Note: the PDK is modified. The flow below ran on ASAP7 with modified .lib files, in which the cells' delays, pin capacitances and power were randomly rescaled. The results are therefore not those of the original ASAP7. The other PDK files (.lef, .gds, wire RC) are unchanged.

<file path="src/rtl/pwm_level_recover_if.sv">
// Bundles the measured PWM line and the recovered-level outputs of pwm_level_recover.
// The master drives the line; the slave (the recovery block) returns the level report.
interface pwm_level_recover_if #(
  parameter int unsigned LEVEL_BITS = 8
) ();
  logic                  pwm_in;
  logic [LEVEL_BITS-1:0] level;
  logic                  level_valid;
  logic                  rise;
  logic                  dark;

  modport master (
    output pwm_in,
    input  level,
    input  level_valid,
    input  rise,
    input  dark
  );

  modport slave (
    input  pwm_in,
    output level,
    output level_valid,
    output rise,
    output dark
  );
endinterface

</file>
<file path="src/rtl/pwm_level_recover.sv">
// Recovers the duty level of an asynchronous PWM line over fixed 2**LEVEL_BITS-cycle windows.
// It also flags upward level jumps (fade restarts) and sustained dark periods.
module pwm_level_recover #(
  parameter int unsigned LEVEL_BITS   = 8,
  parameter int unsigned SYNC_STAGES  = 2,
  parameter int unsigned RISE_MIN     = 16,
  parameter int unsigned DARK_WINDOWS = 4
) (
  input logic               clk,
  input logic               reset,
  pwm_level_recover_if.slave bus
);

  localparam int unsigned CntW = LEVEL_BITS + 1;
  localparam logic [LEVEL_BITS-1:0] WinLast  = '1;
  localparam logic [LEVEL_BITS-1:0] LevelMax = '1;
  localparam logic [CntW-1:0]       RiseMin  = CntW'(RISE_MIN);
  localparam logic [7:0]            DarkMax  = 8'(DARK_WINDOWS);

  logic [SYNC_STAGES-1:0] sync_q, sync_d;
  logic [LEVEL_BITS-1:0]  win_cnt_q, win_cnt_d;
  logic [CntW-1:0]        hi_cnt_q, hi_cnt_d;
  logic [LEVEL_BITS-1:0]  level_q, level_d;
  logic                   level_valid_q, level_valid_d;
  logic                   rise_q, rise_d;
  logic                   dark_q, dark_d;
  logic                   have_prev_q, have_prev_d;
  logic [LEVEL_BITS-1:0]  prev_level_q, prev_level_d;
  logic [7:0]             dark_cnt_q, dark_cnt_d;

  logic                  s;
  logic                  win_end;
  logic [CntW-1:0]       total;
  logic [LEVEL_BITS-1:0] new_level;
  logic                  rise_hit;

  assign s        = sync_q[SYNC_STAGES-1];
  assign win_end  = (win_cnt_q == WinLast);
  assign total    = hi_cnt_q + CntW'(s);
  // A window that was high on every cycle counts one past the level range.
  assign new_level = total[LEVEL_BITS] ? LevelMax : total[LEVEL_BITS-1:0];
  assign rise_hit  = have_prev_q &&
                     ({1'b0, new_level} >= ({1'b0, prev_level_q} + RiseMin));

  always_comb begin
    sync_d        = {sync_q[SYNC_STAGES-2:0], bus.pwm_in};
    win_cnt_d     = win_cnt_q + 1'b1;
    hi_cnt_d      = total;
    level_d       = level_q;
    level_valid_d = 1'b0;
    rise_d        = 1'b0;
    dark_d        = dark_q;
    have_prev_d   = have_prev_q;
    prev_level_d  = prev_level_q;
    dark_cnt_d    = dark_cnt_q;

    if (win_end) begin
      hi_cnt_d      = '0;
      level_d       = new_level;
      level_valid_d = 1'b1;
      rise_d        = rise_hit;
      have_prev_d   = 1'b1;
      prev_level_d  = new_level;
      if (new_level == '0) begin
        dark_cnt_d = (dark_cnt_q == DarkMax) ? dark_cnt_q : dark_cnt_q + 8'd1;
      end else begin
        dark_cnt_d = 8'd0;
      end
      dark_d = (dark_cnt_d == DarkMax);
    end
  end

  always_ff @(posedge clk) begin
    if (reset) begin
      sync_q        <= '0;
      win_cnt_q     <= '0;
      hi_cnt_q      <= '0;
      level_q       <= '0;
      level_valid_q <= 1'b0;
      rise_q        <= 1'b0;
      dark_q        <= 1'b0;
      have_prev_q   <= 1'b0;
      prev_level_q  <= '0;
      dark_cnt_q    <= 8'd0;
    end else begin
      sync_q        <= sync_d;
      win_cnt_q     <= win_cnt_d;
      hi_cnt_q      <= hi_cnt_d;
      level_q       <= level_d;
      level_valid_q <= level_valid_d;
      rise_q        <= rise_d;
      dark_q        <= dark_d;
      have_prev_q   <= have_prev_d;
      prev_level_q  <= prev_level_d;
      dark_cnt_q    <= dark_cnt_d;
    end
  end

  assign bus.level       = level_q;
  assign bus.level_valid = level_valid_q;
  assign bus.rise        = rise_q;
  assign bus.dark        = dark_q;

endmodule
</file>
<file path="src/flat_wrapper.sv">
// flat-port wrapper written by rule: the top's interface ports become plain ports
module pwm_level_recover_flat 
#(
  parameter int unsigned LEVEL_BITS   = 8,
  parameter int unsigned SYNC_STAGES  = 2,
  parameter int unsigned RISE_MIN     = 16,
  parameter int unsigned DARK_WINDOWS = 4
)
  (clk, reset, bus_pwm_in, bus_level, bus_level_valid, bus_rise, bus_dark);
  pwm_level_recover_if #(.LEVEL_BITS(LEVEL_BITS)) bus_i ();
  input logic clk;
  input logic reset;
  input wire logic [$bits(bus_i.pwm_in)-1:0] bus_pwm_in;
  output wire logic [$bits(bus_i.level)-1:0] bus_level;
  output wire logic [$bits(bus_i.level_valid)-1:0] bus_level_valid;
  output wire logic [$bits(bus_i.rise)-1:0] bus_rise;
  output wire logic [$bits(bus_i.dark)-1:0] bus_dark;
  assign bus_i.pwm_in = bus_pwm_in;
  assign bus_level = bus_i.level;
  assign bus_level_valid = bus_i.level_valid;
  assign bus_rise = bus_i.rise;
  assign bus_dark = bus_i.dark;
  pwm_level_recover #(.LEVEL_BITS(LEVEL_BITS), .SYNC_STAGES(SYNC_STAGES), .RISE_MIN(RISE_MIN), .DARK_WINDOWS(DARK_WINDOWS)) u_core (.clk(clk), .reset(reset), .bus(bus_i));
endmodule
</file>
<file path="config.mk">
export PLATFORM = asap7
export DESIGN_NAME = pwm_level_recover_flat
export DESIGN_NICKNAME = d
export VERILOG_FILES = /design/src/rtl/pwm_level_recover_if.sv /design/src/rtl/pwm_level_recover.sv /design/src/flat_wrapper.sv
export SDC_FILE = /design/constraint.sdc
export NUM_CORES = 1
export LEC_CHECK = 0
export BC_NLDM_LIB_FILES = /design/modified/asap7sc7p5t_AO_RVT_FF_nldm_211120.lib /design/modified/asap7sc7p5t_INVBUF_RVT_FF_nldm_220122.lib /design/modified/asap7sc7p5t_OA_RVT_FF_nldm_211120.lib /design/modified/asap7sc7p5t_SIMPLE_RVT_FF_nldm_211120.lib /design/modified/asap7sc7p5t_SEQ_RVT_FF_nldm_220123.lib
export BUFFER_PORTS_ARGS = -buffer_cell BUFx2_ASAP7_75t_R
export CAP_MARGIN = 10
export CORE_ASPECT_RATIO = 0.8
export CORE_UTILIZATION = 60
export CORNER = BC
export CTS_BUF_LIST = BUFx2_ASAP7_75t_R
export DETAILED_ROUTE_END_ITERATION = 8
export PLACE_DENSITY = 0.81
export SETUP_SLACK_MARGIN = 5.0
export SLEW_MARGIN = 10
export SYNTH_ARGS = -nofsm -noshare
export SYNTH_HDL_FRONTEND = slang
export SYNTH_SLANG_ARGS = --single-unit
</file>
<file path="constraint.sdc">
# times in ps, capacitances in fF
create_clock -name clk -period 455 [get_ports clk]
set_input_delay 68.25 -clock clk [delete_from_list [all_inputs] [get_ports clk]]
set_output_delay 68.25 -clock clk [all_outputs]
set_load 3 [all_outputs]
</file>
<file path="asap7_excerpts/config.mk">
# Some lines of asap7/config.mk
# A value set with ?= is a default, which the design's own settings replace.
export DONT_USE_CELLS          = *x1p*_ASAP7* *xp*_ASAP7*
export DONT_USE_CELLS          += SDF* ICG*
export IO_PLACER_H             ?= M4
export IO_PLACER_V             ?= M5
export MIN_ROUTING_LAYER       ?= M2
export MIN_CLK_ROUTING_LAYER   ?= M4
export MAX_ROUTING_LAYER       ?= M7
</file>
<file path="asap7_excerpts/tech.lef">
# Some lines of asap7/lef/asap7_tech_1x_201209.lef
LAYER M2
  TYPE ROUTING ;
  DIRECTION HORIZONTAL ;
  WIDTH 0.018 ;
  PITCH 0.045 0.036 ;
END M2
LAYER M3
  TYPE ROUTING ;
  DIRECTION VERTICAL ;
  PITCH 0.036 ;
  WIDTH 0.018 ;
END M3
LAYER M4
  TYPE ROUTING ;
  DIRECTION HORIZONTAL ;
  PITCH 0.048 ;
  WIDTH 0.024 ;
END M4
LAYER M5
  TYPE ROUTING ;
  DIRECTION VERTICAL ;
  PITCH 0.048 ;
  WIDTH 0.024 ;
END M5
LAYER M6
  TYPE ROUTING ;
  DIRECTION HORIZONTAL ;
  PITCH 0.064 ;
  WIDTH 0.032 ;
END M6
LAYER M7
  TYPE ROUTING ;
  DIRECTION VERTICAL ;
  PITCH 0.064 ;
  WIDTH 0.032 ;
  TYPE ROUTING ;
  DIRECTION VERTICAL ;
END M7
# Some lines of asap7/lef/asap7sc7p5t_28_R_1x_220121a.lef
SITE asap7sc7p5t
  CLASS CORE ;
  SIZE 0.054 BY 0.270 ;
END asap7sc7p5t
</file>
<file path="asap7_excerpts/setRC.tcl">
# Some lines of asap7/setRC.tcl
# Resistance in kohm and capacitance in fF, per um of wire. Final timing uses extracted values instead.
set_layer_rc -layer M2 -resistance 4.62311E-02 -capacitance 1.84542E-01
set_layer_rc -layer M3 -resistance 3.63251E-02 -capacitance 1.53955E-01
set_layer_rc -layer M4 -resistance 2.03083E-02 -capacitance 1.89434E-01
set_layer_rc -layer M5 -resistance 1.93005E-02 -capacitance 1.71593E-01
set_layer_rc -layer M6 -resistance 1.18619E-02 -capacitance 1.76146E-01
set_layer_rc -layer M7 -resistance 1.25311E-02 -capacitance 1.47030E-01
set_wire_rc -signal -resistance 3.23151E-02 -capacitance 1.73323E-01
set_wire_rc -clock -resistance 5.13971E-02 -capacitance 1.44549E-01
</file>
<file path="asap7_excerpts/modified/cells.lib">
/* Modified .lib (not the original ASAP7 values) */
/* An excerpt, not the whole library; the values are the modified ones that the flow read. It holds,
   for a selection of cell families, the type with the most total area after synthesis (run 1). It
   also covers part of the worst setup path after synthesis (run 1). Delay tables are given for some
   arcs of that path, cut to the rows and columns near its slews and loads. Of an arc's conditions,
   only those that set its delay on the path are kept. Further tables are examples, with their first
   few index points only. All files have the units and conditions of the first. Everything else is
   left out. */
/* /design/modified/asap7sc7p5t_AO_RVT_FF_nldm_211120.lib (modified) */
library (asap7sc7p5t_AO_RVT_FF_nldm_211120) {
  delay_model : table_lookup;
  capacitive_load_unit (1,ff);
  leakage_power_unit : "1pW";
  time_unit : "1ps";
  voltage_unit : "1V";
  nom_voltage : 0.77;
  lu_table_template (delay_template_7x7_x1) {
    variable_1 : input_net_transition;
    variable_2 : total_output_net_capacitance;
  }
  cell (AO21x1_ASAP7_75t_R) {
    area : 0.08748;
    leakage_power () {
      value : 51.6695;
    }
    pin (Y) {
      direction : output;
      function : "(A1 * A2) + (B)";
    }
    pin (A1) {
      direction : input;
      capacitance : 0.74401;
      rise_capacitance : 0.74401;
      fall_capacitance : 0.733916;
    }
    pin (A2) {
      direction : input;
      capacitance : 0.761008;
      rise_capacitance : 0.761008;
      fall_capacitance : 0.760801;
    }
    pin (B) {
      direction : input;
      capacitance : 0.761356;
      rise_capacitance : 0.752182;
      fall_capacitance : 0.761356;
    }
  }
  cell (AO222x2_ASAP7_75t_R) {
    area : 0.17496;
    pin (Y) {
      direction : output;
      function : "(A1 * A2) + (B1 * B2) + (C1 * C2)";
      timing () {
        related_pin : "B2";
        timing_sense : positive_unate;
        timing_type : combinational;
        when : "(A1 * !A2 * B1 * C1 * !C2)";
        cell_fall (delay_template_7x7_x1) {
          index_1 ("10, 20, 40");
          index_2 ("1.44, 2.88");
          values ( \
            "55.5829, 61.1165", \
            "59.5841, 65.1221", \
            "67.8841, 73.4448" \
          );
        }
      }
    }
    pin (A1) {
      direction : input;
      capacitance : 0.734411;
      rise_capacitance : 0.725116;
      fall_capacitance : 0.734411;
    }
    pin (A2) {
      direction : input;
      capacitance : 0.69345;
      rise_capacitance : 0.69345;
      fall_capacitance : 0.693277;
    }
    pin (B1) {
      direction : input;
      capacitance : 0.729808;
      rise_capacitance : 0.721313;
      fall_capacitance : 0.729808;
    }
    pin (B2) {
      direction : input;
      capacitance : 0.674113;
      rise_capacitance : 0.674113;
      fall_capacitance : 0.673044;
    }
    pin (C1) {
      direction : input;
      capacitance : 0.782836;
      rise_capacitance : 0.782836;
      fall_capacitance : 0.782711;
    }
    pin (C2) {
      direction : input;
      capacitance : 0.731224;
      rise_capacitance : 0.731224;
      fall_capacitance : 0.722615;
    }
  }
}
/* /design/modified/asap7sc7p5t_INVBUF_RVT_FF_nldm_220122.lib (modified) */
library (asap7sc7p5t_INVBUF_RVT_FF_nldm_211120) {
  lu_table_template (delay_template_7x7_x1) {
    variable_1 : input_net_transition;
    variable_2 : total_output_net_capacitance;
  }
  cell (BUFx6f_ASAP7_75t_R) {
    area : 0.1458;
    leakage_power () {
      value : 161.777;
    }
    pin (Y) {
      direction : output;
      function : "A";
      timing () {
        related_pin : "A";
        timing_sense : positive_unate;
        timing_type : combinational;
        cell_fall (delay_template_7x7_x1) {
          index_1 ("10, 20, 40, 80");
          index_2 ("5.76, 11.52");
          values ( \
            "21.1276, 25.0205", \
            "25.4994, 29.3209", \
            "31.8519, 35.8507", \
            "40.796, 45.0965" \
          );
        }
      }
    }
    pin (A) {
      direction : input;
      capacitance : 1.47981;
      rise_capacitance : 1.47981;
      fall_capacitance : 1.47588;
    }
  }
  cell (INVx1_ASAP7_75t_R) {
    area : 0.04374;
    leakage_power () {
      value : 30.6592;
    }
    pin (Y) {
      direction : output;
      function : "!A";
      timing () {
        related_pin : "A";
        timing_sense : negative_unate;
        timing_type : combinational;
        cell_rise (delay_template_7x7_x1) {
          index_1 ("5, 10");
          index_2 ("0.72, 1.44, 2.88");
          values ( \
            "6.38359, 8.81087, 13.5639", \
            "8.20021, 10.8778, 15.6094" \
          );
        }
      }
    }
    pin (A) {
      direction : input;
      capacitance : 0.888831;
      rise_capacitance : 0.888781;
      fall_capacitance : 0.888831;
    }
  }
}
/* /design/modified/asap7sc7p5t_OA_RVT_FF_nldm_211120.lib (modified) */
library (asap7sc7p5t_OA_RVT_FF_nldm_211120) {
  lu_table_template (delay_template_7x7_x1) {
    variable_1 : input_net_transition;
    variable_2 : total_output_net_capacitance;
  }
  power_lut_template (power_template_7x7_x1) {
    variable_1 : input_transition_time;
    variable_2 : total_output_net_capacitance;
  }
  cell (OA211x2_ASAP7_75t_R) {
    area : 0.11664;
    pin (Y) {
      direction : output;
      function : "(A1 * B * C) + (A2 * B * C)";
      timing () {
        related_pin : "A1";
        timing_sense : positive_unate;
        timing_type : combinational;
        cell_rise (delay_template_7x7_x1) {
          index_1 ("20, 40");
          index_2 ("1.44, 2.88, 5.76");
          values ( \
            "35.9735, 40.344, 47.6405", \
            "42.8421, 47.2733, 54.6568" \
          );
        }
      }
    }
    pin (A1) {
      direction : input;
      capacitance : 0.573636;
      rise_capacitance : 0.568837;
      fall_capacitance : 0.573636;
    }
    pin (A2) {
      direction : input;
      capacitance : 0.604644;
      rise_capacitance : 0.604271;
      fall_capacitance : 0.604644;
    }
    pin (B) {
      direction : input;
      capacitance : 0.463238;
      rise_capacitance : 0.463238;
      fall_capacitance : 0.456108;
    }
    pin (C) {
      direction : input;
      capacitance : 0.474097;
      rise_capacitance : 0.474097;
      fall_capacitance : 0.465491;
    }
  }
  cell (OAI21x1_ASAP7_75t_R) {
    area : 0.11664;
    leakage_power () {
      value : 62.2707;
    }
    pin (Y) {
      direction : output;
      function : "(!A1 * !A2) + (!B)";
      internal_power () {
        related_pin : "B";
        when : "(!A1 * A2)";
        rise_power (power_template_7x7_x1) {
          index_1 ("5, 10, 20");
          index_2 ("0.72, 1.44");
          values ( \
            "0.322798, 0.32904", \
            "0.31532, 0.319087", \
            "0.31541, 0.318268" \
          );
        }
      }
    }
    pin (A1) {
      direction : input;
      capacitance : 1.31356;
      rise_capacitance : 1.31356;
      fall_capacitance : 1.29842;
    }
    pin (A2) {
      direction : input;
      capacitance : 1.14366;
      rise_capacitance : 1.14227;
      fall_capacitance : 1.14366;
    }
    pin (B) {
      direction : input;
      capacitance : 1.46162;
      rise_capacitance : 1.46097;
      fall_capacitance : 1.46162;
    }
  }
}
/* /design/modified/asap7sc7p5t_SIMPLE_RVT_FF_nldm_211120.lib (modified) */
library (asap7sc7p5t_SIMPLE_RVT_FF_nldm_250407) {
  lu_table_template (delay_template_7x7) {
    variable_1 : input_net_transition;
    variable_2 : total_output_net_capacitance;
  }
  power_lut_template (power_template_7x7) {
    variable_1 : input_transition_time;
    variable_2 : total_output_net_capacitance;
  }
  cell (AND2x2_ASAP7_75t_R) {
    area : 0.08748;
    cell_leakage_power : 100.528;
    leakage_power () {
      value : 100.528;
    }
    pin (Y) {
      direction : output;
      function : "(A * B)";
      timing () {
        related_pin : "A";
        timing_sense : positive_unate;
        timing_type : combinational;
        cell_rise (delay_template_7x7) {
          index_1 ("5, 10");
          index_2 ("1.44, 2.88");
          values ( \
            "16.1258, 18.887", \
            "17.2021, 19.9607" \
          );
        }
      }
    }
    pin (A) {
      direction : input;
      capacitance : 0.610769;
      rise_capacitance : 0.610769;
      fall_capacitance : 0.598575;
    }
    pin (B) {
      direction : input;
      capacitance : 0.623172;
      rise_capacitance : 0.62223;
      fall_capacitance : 0.623172;
    }
  }
  cell (MAJx2_ASAP7_75t_R) {
    area : 0.13122;
    cell_leakage_power : 92.6681;
    leakage_power () {
      value : 92.6681;
    }
    pin (Y) {
      direction : output;
      function : "(A * B) + (A * C) + (B * C)";
      timing () {
        related_pin : "A";
        timing_sense : positive_unate;
        timing_type : combinational;
        cell_rise (delay_template_7x7) {
          index_1 ("5, 10, 20");
          index_2 ("1.44, 2.88");
          values ( \
            "19.9275, 23.0106", \
            "21.6594, 24.7377", \
            "25.0854, 28.1546" \
          );
        }
      }
    }
    pin (A) {
      direction : input;
      capacitance : 0.81851;
      rise_capacitance : 0.81851;
      fall_capacitance : 0.818131;
    }
    pin (B) {
      direction : input;
      capacitance : 1.55087;
      rise_capacitance : 1.53717;
      fall_capacitance : 1.55087;
    }
    pin (C) {
      direction : input;
      capacitance : 1.33555;
      rise_capacitance : 1.33239;
      fall_capacitance : 1.33555;
    }
  }
  cell (NAND2x1_ASAP7_75t_R) {
    area : 0.08748;
    cell_leakage_power : 80.3251;
    leakage_power () {
      value : 80.3251;
    }
    pin (Y) {
      direction : output;
      function : "(!A) + (!B)";
      timing () {
        related_pin : "A";
        timing_sense : negative_unate;
        timing_type : combinational;
        cell_rise (delay_template_7x7) {
          index_1 ("5, 10, 20");
          index_2 ("0.72, 1.44");
          values ( \
            "11.4773, 14.4407", \
            "13.9031, 16.8841", \
            "18.1956, 21.7425" \
          );
        }
      }
    }
    pin (A) {
      direction : input;
      capacitance : 1.00345;
      rise_capacitance : 1.00345;
      fall_capacitance : 0.972138;
    }
    pin (B) {
      direction : input;
      capacitance : 1.00491;
      rise_capacitance : 1.00341;
      fall_capacitance : 1.00491;
    }
  }
  cell (NOR2x1_ASAP7_75t_R) {
    area : 0.08748;
    cell_leakage_power : 25.6888;
    leakage_power () {
      value : 25.6888;
    }
    pin (Y) {
      direction : output;
      function : "(!A * !B)";
      timing () {
        related_pin : "A";
        timing_sense : negative_unate;
        timing_type : combinational;
        cell_rise (delay_template_7x7) {
          index_1 ("5, 10");
          index_2 ("0.72, 1.44");
          values ( \
            "7.61952, 9.74092", \
            "8.98815, 11.1773" \
          );
        }
      }
      internal_power () {
        related_pin : "B";
        rise_power (power_template_7x7) {
          index_1 ("5, 10");
          index_2 ("0.72, 1.44");
          values ( \
            "0.402116, 0.411409", \
            "0.391784, 0.399491" \
          );
        }
      }
    }
    pin (A) {
      direction : input;
      capacitance : 1.47074;
      rise_capacitance : 1.42121;
      fall_capacitance : 1.47074;
    }
    pin (B) {
      direction : input;
      capacitance : 1.49066;
      rise_capacitance : 1.49066;
      fall_capacitance : 1.48801;
    }
  }
  cell (OR2x2_ASAP7_75t_R) {
    area : 0.08748;
    cell_leakage_power : 103.595;
    leakage_power () {
      value : 103.595;
    }
    pin (Y) {
      direction : output;
      function : "(A) + (B)";
    }
    pin (A) {
      direction : input;
      capacitance : 0.57986;
      rise_capacitance : 0.567126;
      fall_capacitance : 0.57986;
    }
    pin (B) {
      direction : input;
      capacitance : 0.577762;
      rise_capacitance : 0.577762;
      fall_capacitance : 0.577186;
    }
  }
  cell (OR2x6_ASAP7_75t_R) {
    area : 0.17496;
    pin (Y) {
      direction : output;
      function : "(A) + (B)";
      timing () {
        related_pin : "B";
        timing_sense : positive_unate;
        timing_type : combinational;
        cell_fall (delay_template_7x7) {
          index_1 ("10, 20");
          index_2 ("2.88, 5.76");
          values ( \
            "25.8511, 28.5153", \
            "28.9196, 31.5776" \
          );
        }
      }
    }
    pin (A) {
      direction : input;
      capacitance : 1.12409;
      rise_capacitance : 1.12409;
      fall_capacitance : 1.12317;
    }
    pin (B) {
      direction : input;
      capacitance : 1.11929;
      rise_capacitance : 1.0942;
      fall_capacitance : 1.11929;
    }
  }
  cell (XNOR2x1_ASAP7_75t_R) {
    area : 0.17496;
    pin (Y) {
      direction : output;
      function : "(A * B) + (!A * !B)";
      timing () {
        related_pin : "B";
        timing_sense : positive_unate;
        timing_type : combinational;
        when : "A";
        cell_fall (delay_template_7x7) {
          index_1 ("10, 20");
          index_2 ("1.44, 2.88, 5.76");
          values ( \
            "26.7475, 31.9671, 41.7841", \
            "31.6424, 36.8645, 46.7155" \
          );
        }
      }
    }
    pin (A) {
      direction : input;
      capacitance : 1.73166;
      rise_capacitance : 1.68568;
      fall_capacitance : 1.73166;
    }
    pin (B) {
      direction : input;
      capacitance : 1.75022;
      rise_capacitance : 1.7355;
      fall_capacitance : 1.75022;
    }
  }
  cell (XNOR2x2_ASAP7_75t_R) {
    area : 0.16038;
    cell_leakage_power : 138.929;
    leakage_power () {
      value : 138.929;
    }
    pin (Y) {
      direction : output;
      function : "(A * B) + (!A * !B)";
    }
    pin (A) {
      direction : input;
      capacitance : 1.11471;
      rise_capacitance : 1.1081;
      fall_capacitance : 1.11471;
    }
    pin (B) {
      direction : input;
      capacitance : 1.04477;
      rise_capacitance : 1.04477;
      fall_capacitance : 0.945764;
    }
  }
}
/* /design/modified/asap7sc7p5t_SEQ_RVT_FF_nldm_220123.lib (modified) */
library (asap7sc7p5t_SEQ_RVT_FF_nldm_220123) {
  lu_table_template (delay_template_7x7) {
    variable_1 : input_net_transition;
    variable_2 : total_output_net_capacitance;
  }
  power_lut_template (passive_power_template_7x1) {
    variable_1 : input_transition_time;
  }
  cell (DFFHQNx1_ASAP7_75t_R) {
    area : 0.2916;
    leakage_power () {
      value : 170.289;
    }
    pin (QN) {
      direction : output;
      function : "IQN";
      timing () {
        related_pin : "CLK";
        timing_sense : non_unate;
        timing_type : rising_edge;
        cell_fall (delay_template_7x7) {
          index_1 ("5, 10");
          index_2 ("1.44, 2.88");
          values ( \
            "62.6308, 72.7396", \
            "65.3049, 75.4162" \
          );
        }
      }
    }
    pin (CLK) {
      direction : input;
      capacitance : 0.553331;
      rise_capacitance : 0.548496;
      fall_capacitance : 0.553331;
      internal_power () {
        when : "(!D * !QN)";
        fall_power (passive_power_template_7x1) {
          index_1 ("5, 10");
          values ( \
            "0.817531, 0.810932" \
          );
        }
      }
    }
    pin (D) {
      direction : input;
      capacitance : 0.658631;
      rise_capacitance : 0.658631;
      fall_capacitance : 0.656411;
    }
    ff (IQN,IQNN) {
      clocked_on : "CLK";
      next_state : "!D";
    }
  }
}
</file>
(results with the modified .lib)
Word-level counts from Yosys, hierarchy flattened:

Index checks and enable logic that the tools add are counted.

* output and inout bits: 11
* input bits: 3
* register bits after elaboration: 39
* word-level logic and storage cells: 27

* muxes and demuxes: 5
* eq/ne operators: 3
* add/sub/neg operators: 4
* $lt $le $gt $ge: 1
* bitwise gates (word level): 1
* reductions and logical operators: 4

Operator list (count)
* 2-to-1 mux 8 bit: 4
* adder 8 x 1 -> 8 bit, second input constant: 2
* equality test 8 x 3 -> 1 bit, second input constant: 2
* adder 8 x 5 -> 9 bit, second input constant: 1
* adder 9 x 1 -> 9 bit: 1
* >= comparator 8 x 9 -> 1 bit: 1
* equality test 8 bit, second input constant: 1
* zero test 8 bit: 1
* OR reduction 2 bit: 2
* logical AND 1 bit: 1
* 2-to-1 mux 1 bit: 1
* NOT 1 bit: 1

Longest topological paths before layout:

Gate-level depths: netlist (run 1).

* depth after elaboration: 6
* gate-level depth with buffers: 9
* depth with buffers taken out: 7

Worst setup path before layout (run 1):

No wires, ideal clock.

* path kind: register -> register
* from: reg u_core.sync_q[1]
* to: reg u_core.rise_q, in the netlist u_core.bus.rise
* clock period less this slack: 377.8 ps
* buffers on the path: 2
* arrival time: 352.1 ps
* setup time: 25.8 ps
* data required time: 429.2 ps
* stages on the path, launching flop included: 10
* path slack: 77.2 ps
* path through: DFFHQNx1 > BUFx6f > OR3x1 > BUFx6f > OR2x6 > XNOR2x1 > OR3x1 > AO222x2 > AOI211x1 > OA211x2

* word-level cells in the longest chain between the ends: 4

RTL lines
* from (decl): line pwm_level_recover.sv:20 `logic [SYNC_STAGES-1:0] sync_q, sync_d;`
* from (signal assigned): line pwm_level_recover.sv:86 `sync_q <= sync_d;`
* adder 9 x 1 -> 9 bit: line pwm_level_recover.sv:39 `assign total = hi_cnt_q + CntW'(s);`
* 2-to-1 mux 8 bit: line pwm_level_recover.sv:41 `assign new_level = total[LEVEL_BITS] ? LevelMax : total[LEVEL_BITS-1:0];`
* >= comparator 8 x 9 -> 1 bit: line pwm_level_recover.sv:43 `({1'b0, new_level} >= ({1'b0, prev_level_q} + RiseMin));`
* logical AND 1 bit: line pwm_level_recover.sv:42 `assign rise_hit = have_prev_q &&`
* to (signal assigned): line pwm_level_recover.sv:91 `rise_q <= rise_d;`
* to (decl): line pwm_level_recover.sv:25 `logic rise_q, rise_d;`

No other way between the ends.
A chain may end at the register's enable or synchronous reset.

Worst setup path after layout (run 1):

* from: reg u_core.hi_cnt_q[2]
* to: reg u_core.dark_cnt_q[6]

* word-level cells in the longest chain between the ends: 5

RTL lines
* from (decl): line pwm_level_recover.sv:22 `logic [CntW-1:0] hi_cnt_q, hi_cnt_d;`
* from (signal assigned): line pwm_level_recover.sv:88 `hi_cnt_q <= hi_cnt_d;`
* adder 9 x 1 -> 9 bit: line pwm_level_recover.sv:39
* 2-to-1 mux 8 bit: line pwm_level_recover.sv:41
* zero test 8 bit: line pwm_level_recover.sv:64 `if (new_level == '0) begin`
* 2-to-1 mux 8 bit: line pwm_level_recover.sv:64
* 2-to-1 mux 8 bit: line pwm_level_recover.sv:57 `if (win_end) begin`
* to (signal assigned): line pwm_level_recover.sv:95 `dark_cnt_q <= dark_cnt_d;`
* to (decl): line pwm_level_recover.sv:29 `logic [7:0] dark_cnt_q, dark_cnt_d;`

No other way between the ends. The select of a mux whose other input is x is not followed.

Use of the excerpt's cells after synthesis (run 1):

Cells by type
* DFFHQNx1: count 39, area of all instances 11.372 um2
* OAI21x1: count 14, area of all instances 1.633 um2
* NOR2x1: count 16, area of all instances 1.400 um2
* XNOR2x2: count 8, area of all instances 1.283 um2
* AO21x1: count 12, area of all instances 1.050 um2
* AND2x2: count 11, area of all instances 0.962 um2
* BUFx6f: count 6, area of all instances 0.875 um2
* OR2x2: count 10, area of all instances 0.875 um2
* INVx1: count 19, area of all instances 0.831 um2
* NAND2x1: count 5, area of all instances 0.437 um2
* OA211x2: count 2, area of all instances 0.233 um2
* AO222x2: count 1, area of all instances 0.175 um2
* OR2x6: count 1, area of all instances 0.175 um2
* XNOR2x1: count 1, area of all instances 0.175 um2
* MAJx2: count 1, area of all instances 0.131 um2
* types not in the excerpt (25): count 84, area of all instances 9.579 um2
* all cells: count 230, area of all instances 31.187 um2

Worst setup path after synthesis (run 1), arc by arc:

No wires, ideal clock.

* path kind: register -> register
* launch clock arrival: 0.0 ps

Arcs
* DFFHQNx1: arc CLK -> QN, edge in and out rise -> fall, input transition 0.0 ps, load capacitance 1.48 fF, arc delay 60.2 ps
* BUFx6f: arc A -> Y, edge in and out fall -> fall, input transition 30.7 ps, load capacitance 6.01 fF, arc delay 29.1 ps
* OR3x1: arc C -> Y, edge in and out fall -> fall, input transition 13.2 ps, load capacitance 1.48 fF, arc delay 31.5 ps
* BUFx6f: arc A -> Y, edge in and out fall -> fall, input transition 16.3 ps, load capacitance 6.45 fF, arc delay 24.3 ps
* OR2x6: arc B -> Y, edge in and out fall -> fall, input transition 12.8 ps, load capacitance 3.61 fF, arc delay 27.4 ps
* XNOR2x1: arc B -> Y, edge in and out fall -> fall, input transition 14.3 ps, load capacitance 3.42 fF, arc delay 35.9 ps
* OR3x1: arc B -> Y, edge in and out fall -> fall, input transition 34.2 ps, load capacitance 0.67 fF, arc delay 32.7 ps
* AO222x2: arc B2 -> Y, edge in and out fall -> fall, input transition 11.9 ps, load capacitance 1.20 fF, arc delay 55.4 ps
* AOI211x1: arc A2 -> Y, edge in and out fall -> rise, input transition 18.9 ps, load capacitance 0.57 fF, arc delay 19.2 ps
* OA211x2: arc A1 -> Y, edge in and out rise -> rise, input transition 28.0 ps, load capacitance 0.66 fF, arc delay 36.3 ps

* arrival time: 352.1 ps
* data required time: 429.2 ps
* path slack: 77.2 ps

(results with the modified .lib)
==> reports/metrics.cfg, run 1 <==
[clocking]
post-cts-setup-buffers = 0
cts_buffers = 5
clock_path_buffers = 2
cts_tree = built
holdBufCountCts = 0
ctsHtreeMaxLevel = 2
clock_sinks = 39
insertion_delay_ps = 60
path_clk_slew_ps = 41
cts-resized-gates = 0
clockRootBuffer = BUFx2

[setup_path]
crit_path_max_incr_delay_ps = 108
slowest_stage = DFFHQNx1
path_class = reg -> reg
end_kind = flip-flop
r2r_cells = 7
crit_chain = OR5x1 > NOR2x1 > XOR2x2 > AND4x1 > NAND2x2 > AOI211x1 > AO21x2
r2r_end = u_core.dark_cnt_q[6]
ff2ff_setup_slack_ps = 50
cp_max_fo = 7
cp.arrival_ps = 449
worstPathRequired_ps = 499
startpoint_type = flip-flop
reg2reg_from = u_core.hi_cnt_q[2]
critPathLaunch = u_core.hi_cnt_q[2]

[grt]
grt_pass1_wl_um = 825
grt.overflow.total = 0
grt_max_degree = 19
grt_util_all_layers_pct = 7.654
grt_pass1_vias = 1909

[pwr]
p_int_uw = 168.5
p_switching_uw = 60.82
comb_power_share_pct = 5.6
power_frac_clock_pct = 28.4
power_density_nw_per_um2 = 6881
p_sw_share_pct = 26.52
seq_power_share_pct = 66.0
ir_worst_vdd_uv = 2847
p_leak_uw = 0.02049

[synth]
synthSimpleGateAreaFrac_pct = 24.73
async_reset_ff_share_pct = 0
synth_warnings = 1
synth_compound_area_share_pct = 21.83
synth_comb_area_leader = simple AND/OR/NAND/NOR gates
ys_seq_area_share_pct = 36.47
synthesis.nets = 233
synth-xor-area-share_pct = 8.789
synthAdderAreaFrac_pct = 0.4208
ys_types = 40
synthFlopType = DFFHQNx1
ys_ff_latch = 39
avgSynthCellArea_um2 = 0.1356
netlist_instances = 230
netlist_area_um2 = 31.19

[timing]
worst_pin_slew_ps = 112.6
clock-skew-final_ps = 5.940
period_minus_slack_ps = 405.5
rsz0062_at_grt = false
fin_tns_setup_ps = 0
finalSetupViolCount = 0
max_freq_ghz = 2.466
drv_slew = 0
hold_viol = 0
fin_crit_sh_pct = 89.11
finalWorstSetupSlack_ps = 49.55
slew_headroom_pct = 64.81

[route]
ant_nets = 0
routedWlPerCell_um = 1.652
drt_wl_total_um = 484
drt_first_pass_iters = 4
vias = 2021
drc_errors = 0
drt_iter0_drc = 32
avgViaCountPerCell = 6.898

[floorplan]
die-area_um2 = 84.99
die_height_um = 8.448
start_util_pct = 62.84
fp.coreArea_um2 = 49.63
rows = 23
ios = 14
fp.dieW_um = 10.06

[hold_path]
holdPathStages = 2
hold_end = u_core.sync_q[0]
min_from = bus_pwm_in
min_path_type = in -> reg

[placement]
hpwl_um = 374.1
numPortBuffers = 13
gp_congestion = 0.5354
dpl_worst_slack_ps = 60.76
placedCellCount = 285

[finish]
layout_commonest_cell = DFFHQNx1
postLayoutCoreUtil_pct = 67.16
layout_common_cells = DFFHQNx1 (39), INVx1 (19), BUFx2 (18)
final_nets = 249
area_delta_synth_final_pct = 6.871
layout-drive-gt1-share_pct = 34.82
diodes = 0
layoutNonFillerInstCount = 293

[run]
maxCapViolCount = 0

[status]
status = finished, final reports clean

==> worst max path at each step <==
stage	to	slack [ps]	depth (start not counted)
floorplan	u_core.bus.rise	77	9
global placement	u_core.dark_cnt_q[6]	66	7
detailed placement	u_core.dark_cnt_q[6]	61	7
CTS	u_core.dark_cnt_q[6]	51	7
global route	u_core.dark_cnt_q[6]	41	7
finish	u_core.dark_cnt_q[6]	50	7
==> sequential cells by signal, indices dropped and copies added, names as in the netlist <==
signal	cells
u_core.bus.level_valid	1
u_core.hi_cnt_q	9
u_core.bus.dark	1
u_core.bus.rise	1
u_core.have_prev_q	1
u_core.bus.level	8
u_core.win_cnt_q	8
u_core.sync_q	2
u_core.dark_cnt_q	8
==> per-layer routing <==
metal | vias up | wire (µm) | GRT usage [%]
M1 | 824 | - | -
M2 | 1097 | 208 | 17.81
M3 | 85 | 229 | 14.72
M4 | 15 | 36 | 2.525
M5 | 0 | 9 | 2.286
M6 | 0 | 0 | 0
M7 | - | 0 | 0
==> worst max-delay path: cells and delay by family, from the launching register on <==
family	cells	cell delay, ps
simple gates	4	160
flops	1	108
compound gates	2	62
xor+xnor	1	58
==> final cells by class <==
cell class	instances	area (µm²)
clock inverters	3	0.2187
well taps	46	1.341
clock buffers	5	0.3645
inverters	20	0.9040
multi-input cells	158	17.39
flip-flops and latches	39	11.37
fillers	284	16.30
repair buffers	22	1.735
==> synth_stat cells, types with 7 or more instances <==
cell type	instances	area, µm²
AND2x2	11	0.9623
AND3x1	10	0.8748
AO21x1	12	1.050
AOI21x1	8	0.9331
DFFHQNx1	39	11.37
INVx1	19	0.8311
NOR2x1	16	1.400
OA21x2	7	0.7144
OAI21x1	14	1.633
OR2x2	10	0.8748
OR3x1	9	0.7873
XNOR2x2	8	1.283
XOR2x2	8	1.283
==> power groups by stage <==
stage | sequential (µW) | clock (µW) | combinational [µW]
after floorplan | 156 | 0 | 12.5
after global routing | 152 | 68.7 | 13.5
after detailed placement | 157 | 0 | 12.9
after global placement | 157 | 0 | 12.8
final | 151 | 65.1 | 12.8
after CTS | 151 | 66.0 | 12.9
==> cell families after synthesis <==
logic type	after synthesis
XOR/XNOR	17
flip-flops	39
adder cells (fa/ha/maj)	1
buffers and inverters	33
AND/OR/NAND/NOR	81
AO/OA/AOI/OAI	59
==> metrics by stage <==
step	total power (µW)	instance area (µm²)	hold WS, ps
6_report	229.4	33.33	12.83
5_1_grt	234.1	33.33	9.037
4_1_cts	230.3	33.33	11.52
3_5_place_dp	169.6	32.75	57.58
3_3_place_gp	169.4	32.75	57.43
2_1_floorplan	168.6	31.19	57.19
(Power assumes the default switching activity.)
==> inputs of run 2 (changes only) <==
- CELL_PAD_IN_SITES_DETAIL_PLACEMENT: unset -> 0
- CELL_PAD_IN_SITES_GLOBAL_PLACEMENT: unset -> 1
- CORE_UTILIZATION: 60 -> 50
- PLACE_DENSITY: 0.81 -> 0.83
(results with the modified .lib)
==> reports/metrics.cfg, run 2 (synthesis results as in run 1) <==
[setup_path]
ff2ff_setup_slack_ps = 42  ; -8 ps
worstPathRequired_ps = 500  ; about the same
r2r_end = u_core.bus.rise
startpoint_type = flip-flop
reg2reg_from = u_core.hi_cnt_q[1]
cp_max_fo = 8  ; +1
cp.arrival_ps = 458  ; +9 ps
end_kind = flip-flop
r2r_cells = 7  ; unchanged
path_class = reg -> reg

[clocking]
cts-resized-gates = 0  ; unchanged
insertion_delay_ps = 61  ; about the same
ctsHtreeMaxLevel = 2  ; unchanged
cts_buffers = 5  ; unchanged
clockRootBuffer = BUFx2
clock_path_buffers = 2  ; unchanged
clock_sinks = 39  ; unchanged
cts_tree = built
holdBufCountCts = 0  ; unchanged
path_clk_slew_ps = 44  ; +2 ps
post-cts-setup-buffers = 0  ; unchanged

[pwr]
p_leak_uw = 0.02032  ; -0.83%
power_density_nw_per_um2 = 6935  ; +0.77%
ir_worst_vdd_uv = 1579  ; -45%

[grt]
grt_pass1_vias = 1776  ; -7.0%
grt.overflow.total = 0  ; unchanged
grt_max_degree = 19  ; unchanged
grt_util_all_layers_pct = 6.443  ; -1.2 points
grt_pass1_wl_um = 787  ; -4.6%

[route]
avgViaCountPerCell = 6.722  ; -2.5%
drt_first_pass_iters = 4  ; unchanged
vias = 1983  ; -1.9%
routedWlPerCell_um = 1.644  ; -0.47%
drc_errors = 0  ; unchanged
ant_nets = 0  ; unchanged
drt_wl_total_um = 485  ; +0.21%
drt_iter0_drc = 32  ; unchanged

[placement]
dpl_cell_area_um2 = 32.69  ; -0.18%
hpwl_um = 364.9  ; -2.5%
gp_congestion = 0.5380  ; +0.49%
numPortBuffers = 13  ; unchanged

[floorplan]
die_height_um = 9.063  ; +7.3%
die-area_um2 = 98.14  ; +15%
ios = 14  ; unchanged
rows = 25  ; +8.7%
start_util_pct = 52.49  ; -10 points
fp.coreArea_um2 = 59.41  ; +20%
fp.dieW_um = 10.83  ; +7.6%

[finish]
top_register = u_core.hi_cnt_q
final_nets = 247  ; -0.80%
fillers = 302  ; +6.3%
layout_common_cells = DFFHQNx1 (39), INVx1 (19), BUFx2 (18)
multi_input_area_um2 = 17.39  ; unchanged
layout_commonest_cell = DFFHQNx1
diodes = 0  ; unchanged
largest_register_ffs = 9  ; unchanged
regArea_um2 = 11.37  ; unchanged
design_area_um2 = 33.27  ; -0.17%
area_delta_synth_final_pct = 6.684
layout-drive-gt1-share_pct = 34.29  ; -0.53 points

[timing]
fin_tns_setup_ps = 0  ; unchanged
whs_ps = 9.659  ; -3.167 ps
fin_crit_sh_pct = 90.78  ; +1.7 points
period_minus_slack_ps = 413.0  ; +7.592 ps
finalSetupViolCount = 0  ; unchanged
max_freq_ghz = 2.421  ; -1.8%
hold_viol = 0  ; unchanged
rsz0062_at_grt = false
drv_slew = 0  ; unchanged
slew_headroom_pct = 64.38  ; -0.42 points
worst_pin_slew_ps = 114.0  ; +1.356 ps
clock-skew-final_ps = 6.210  ; +0.2701 ps

[status]
status = finished, final reports clean

[hold_path]
holdPathStages = 2  ; unchanged
hold_end = u_core.sync_q[0]
min_path_type = in -> reg
min_from = bus_pwm_in

[run]
maxCapViolCount = 0  ; unchanged

run 2: where the power goes:
| part | internal [µW] | total (µW) | switching, µW |
|---|---|---|---|
| registers | 148 | 152 | 3.93 |
| clock network | 15.0 | 66.6 | 51.6 |
| logic | 5.71 | 12.3 | 6.62 |
| total | 169 | 231 | 62.1 |
run 2: cell type report:
class	instances	area share, %
clock inverter	3	0.6573
inverter	20	2.717
multi-input combinational	158	52.28
timing repair buffer	20	4.689
clock buffer	5	1.096
sequential	39	34.18
tap	50	4.382
run 2: stage by stage:
step | setup slack [ps] | std cells | power, µW | util [%]
4_1_cts | 42.68 | 295 | 231.9 | 56.00
3_3_place_gp | 55.10 | 287 | 169.2 | 55.02
5_1_grt | 32.28 | 295 | 236.0 | 56.00
3_5_place_dp | 51.57 | 287 | 169.3 | 55.02
6_report | 41.96 | 295 | 230.7 | 56.00
2_1_floorplan | 77.16 | 230 | 168.6 | -
run 2: critical path, cell delays in order, from the launching register on:
cell	delay (ps)
DFFHQNx1	108
OR3x1	66
OR2x6	38
XNOR2x1	37
OR3x1	34
AO222x2	56
AOI211x1	20
OA211x2	37
run 2: worst max-delay path by stage:
stage / from / slack [ps] / end
6_report: u_core.hi_cnt_q[1] / 42 / u_core.bus.rise
5_1_grt: u_core.hi_cnt_q[1] / 32 / u_core.bus.rise
4_1_cts: u_core.hi_cnt_q[1] / 43 / u_core.bus.rise
3_5_place_dp: u_core.hi_cnt_q[1] / 52 / u_core.bus.rise
3_3_place_gp: u_core.hi_cnt_q[1] / 55 / u_core.bus.rise
2_1_floorplan: u_core.sync_q[1] / 77 / u_core.bus.rise
run 2: routing by layer:
layer / vias to the layer above / track usage, % / routed length (µm)
M6: 0 / 0 / 0
M3: 88 / 11.11 / 209
M5: 0 / 1.964 / 10
M4: 12 / 2.121 / 39
M7: - / 0 / 0
M1: 821 / - / -
M2: 1062 / 16.32 / 226
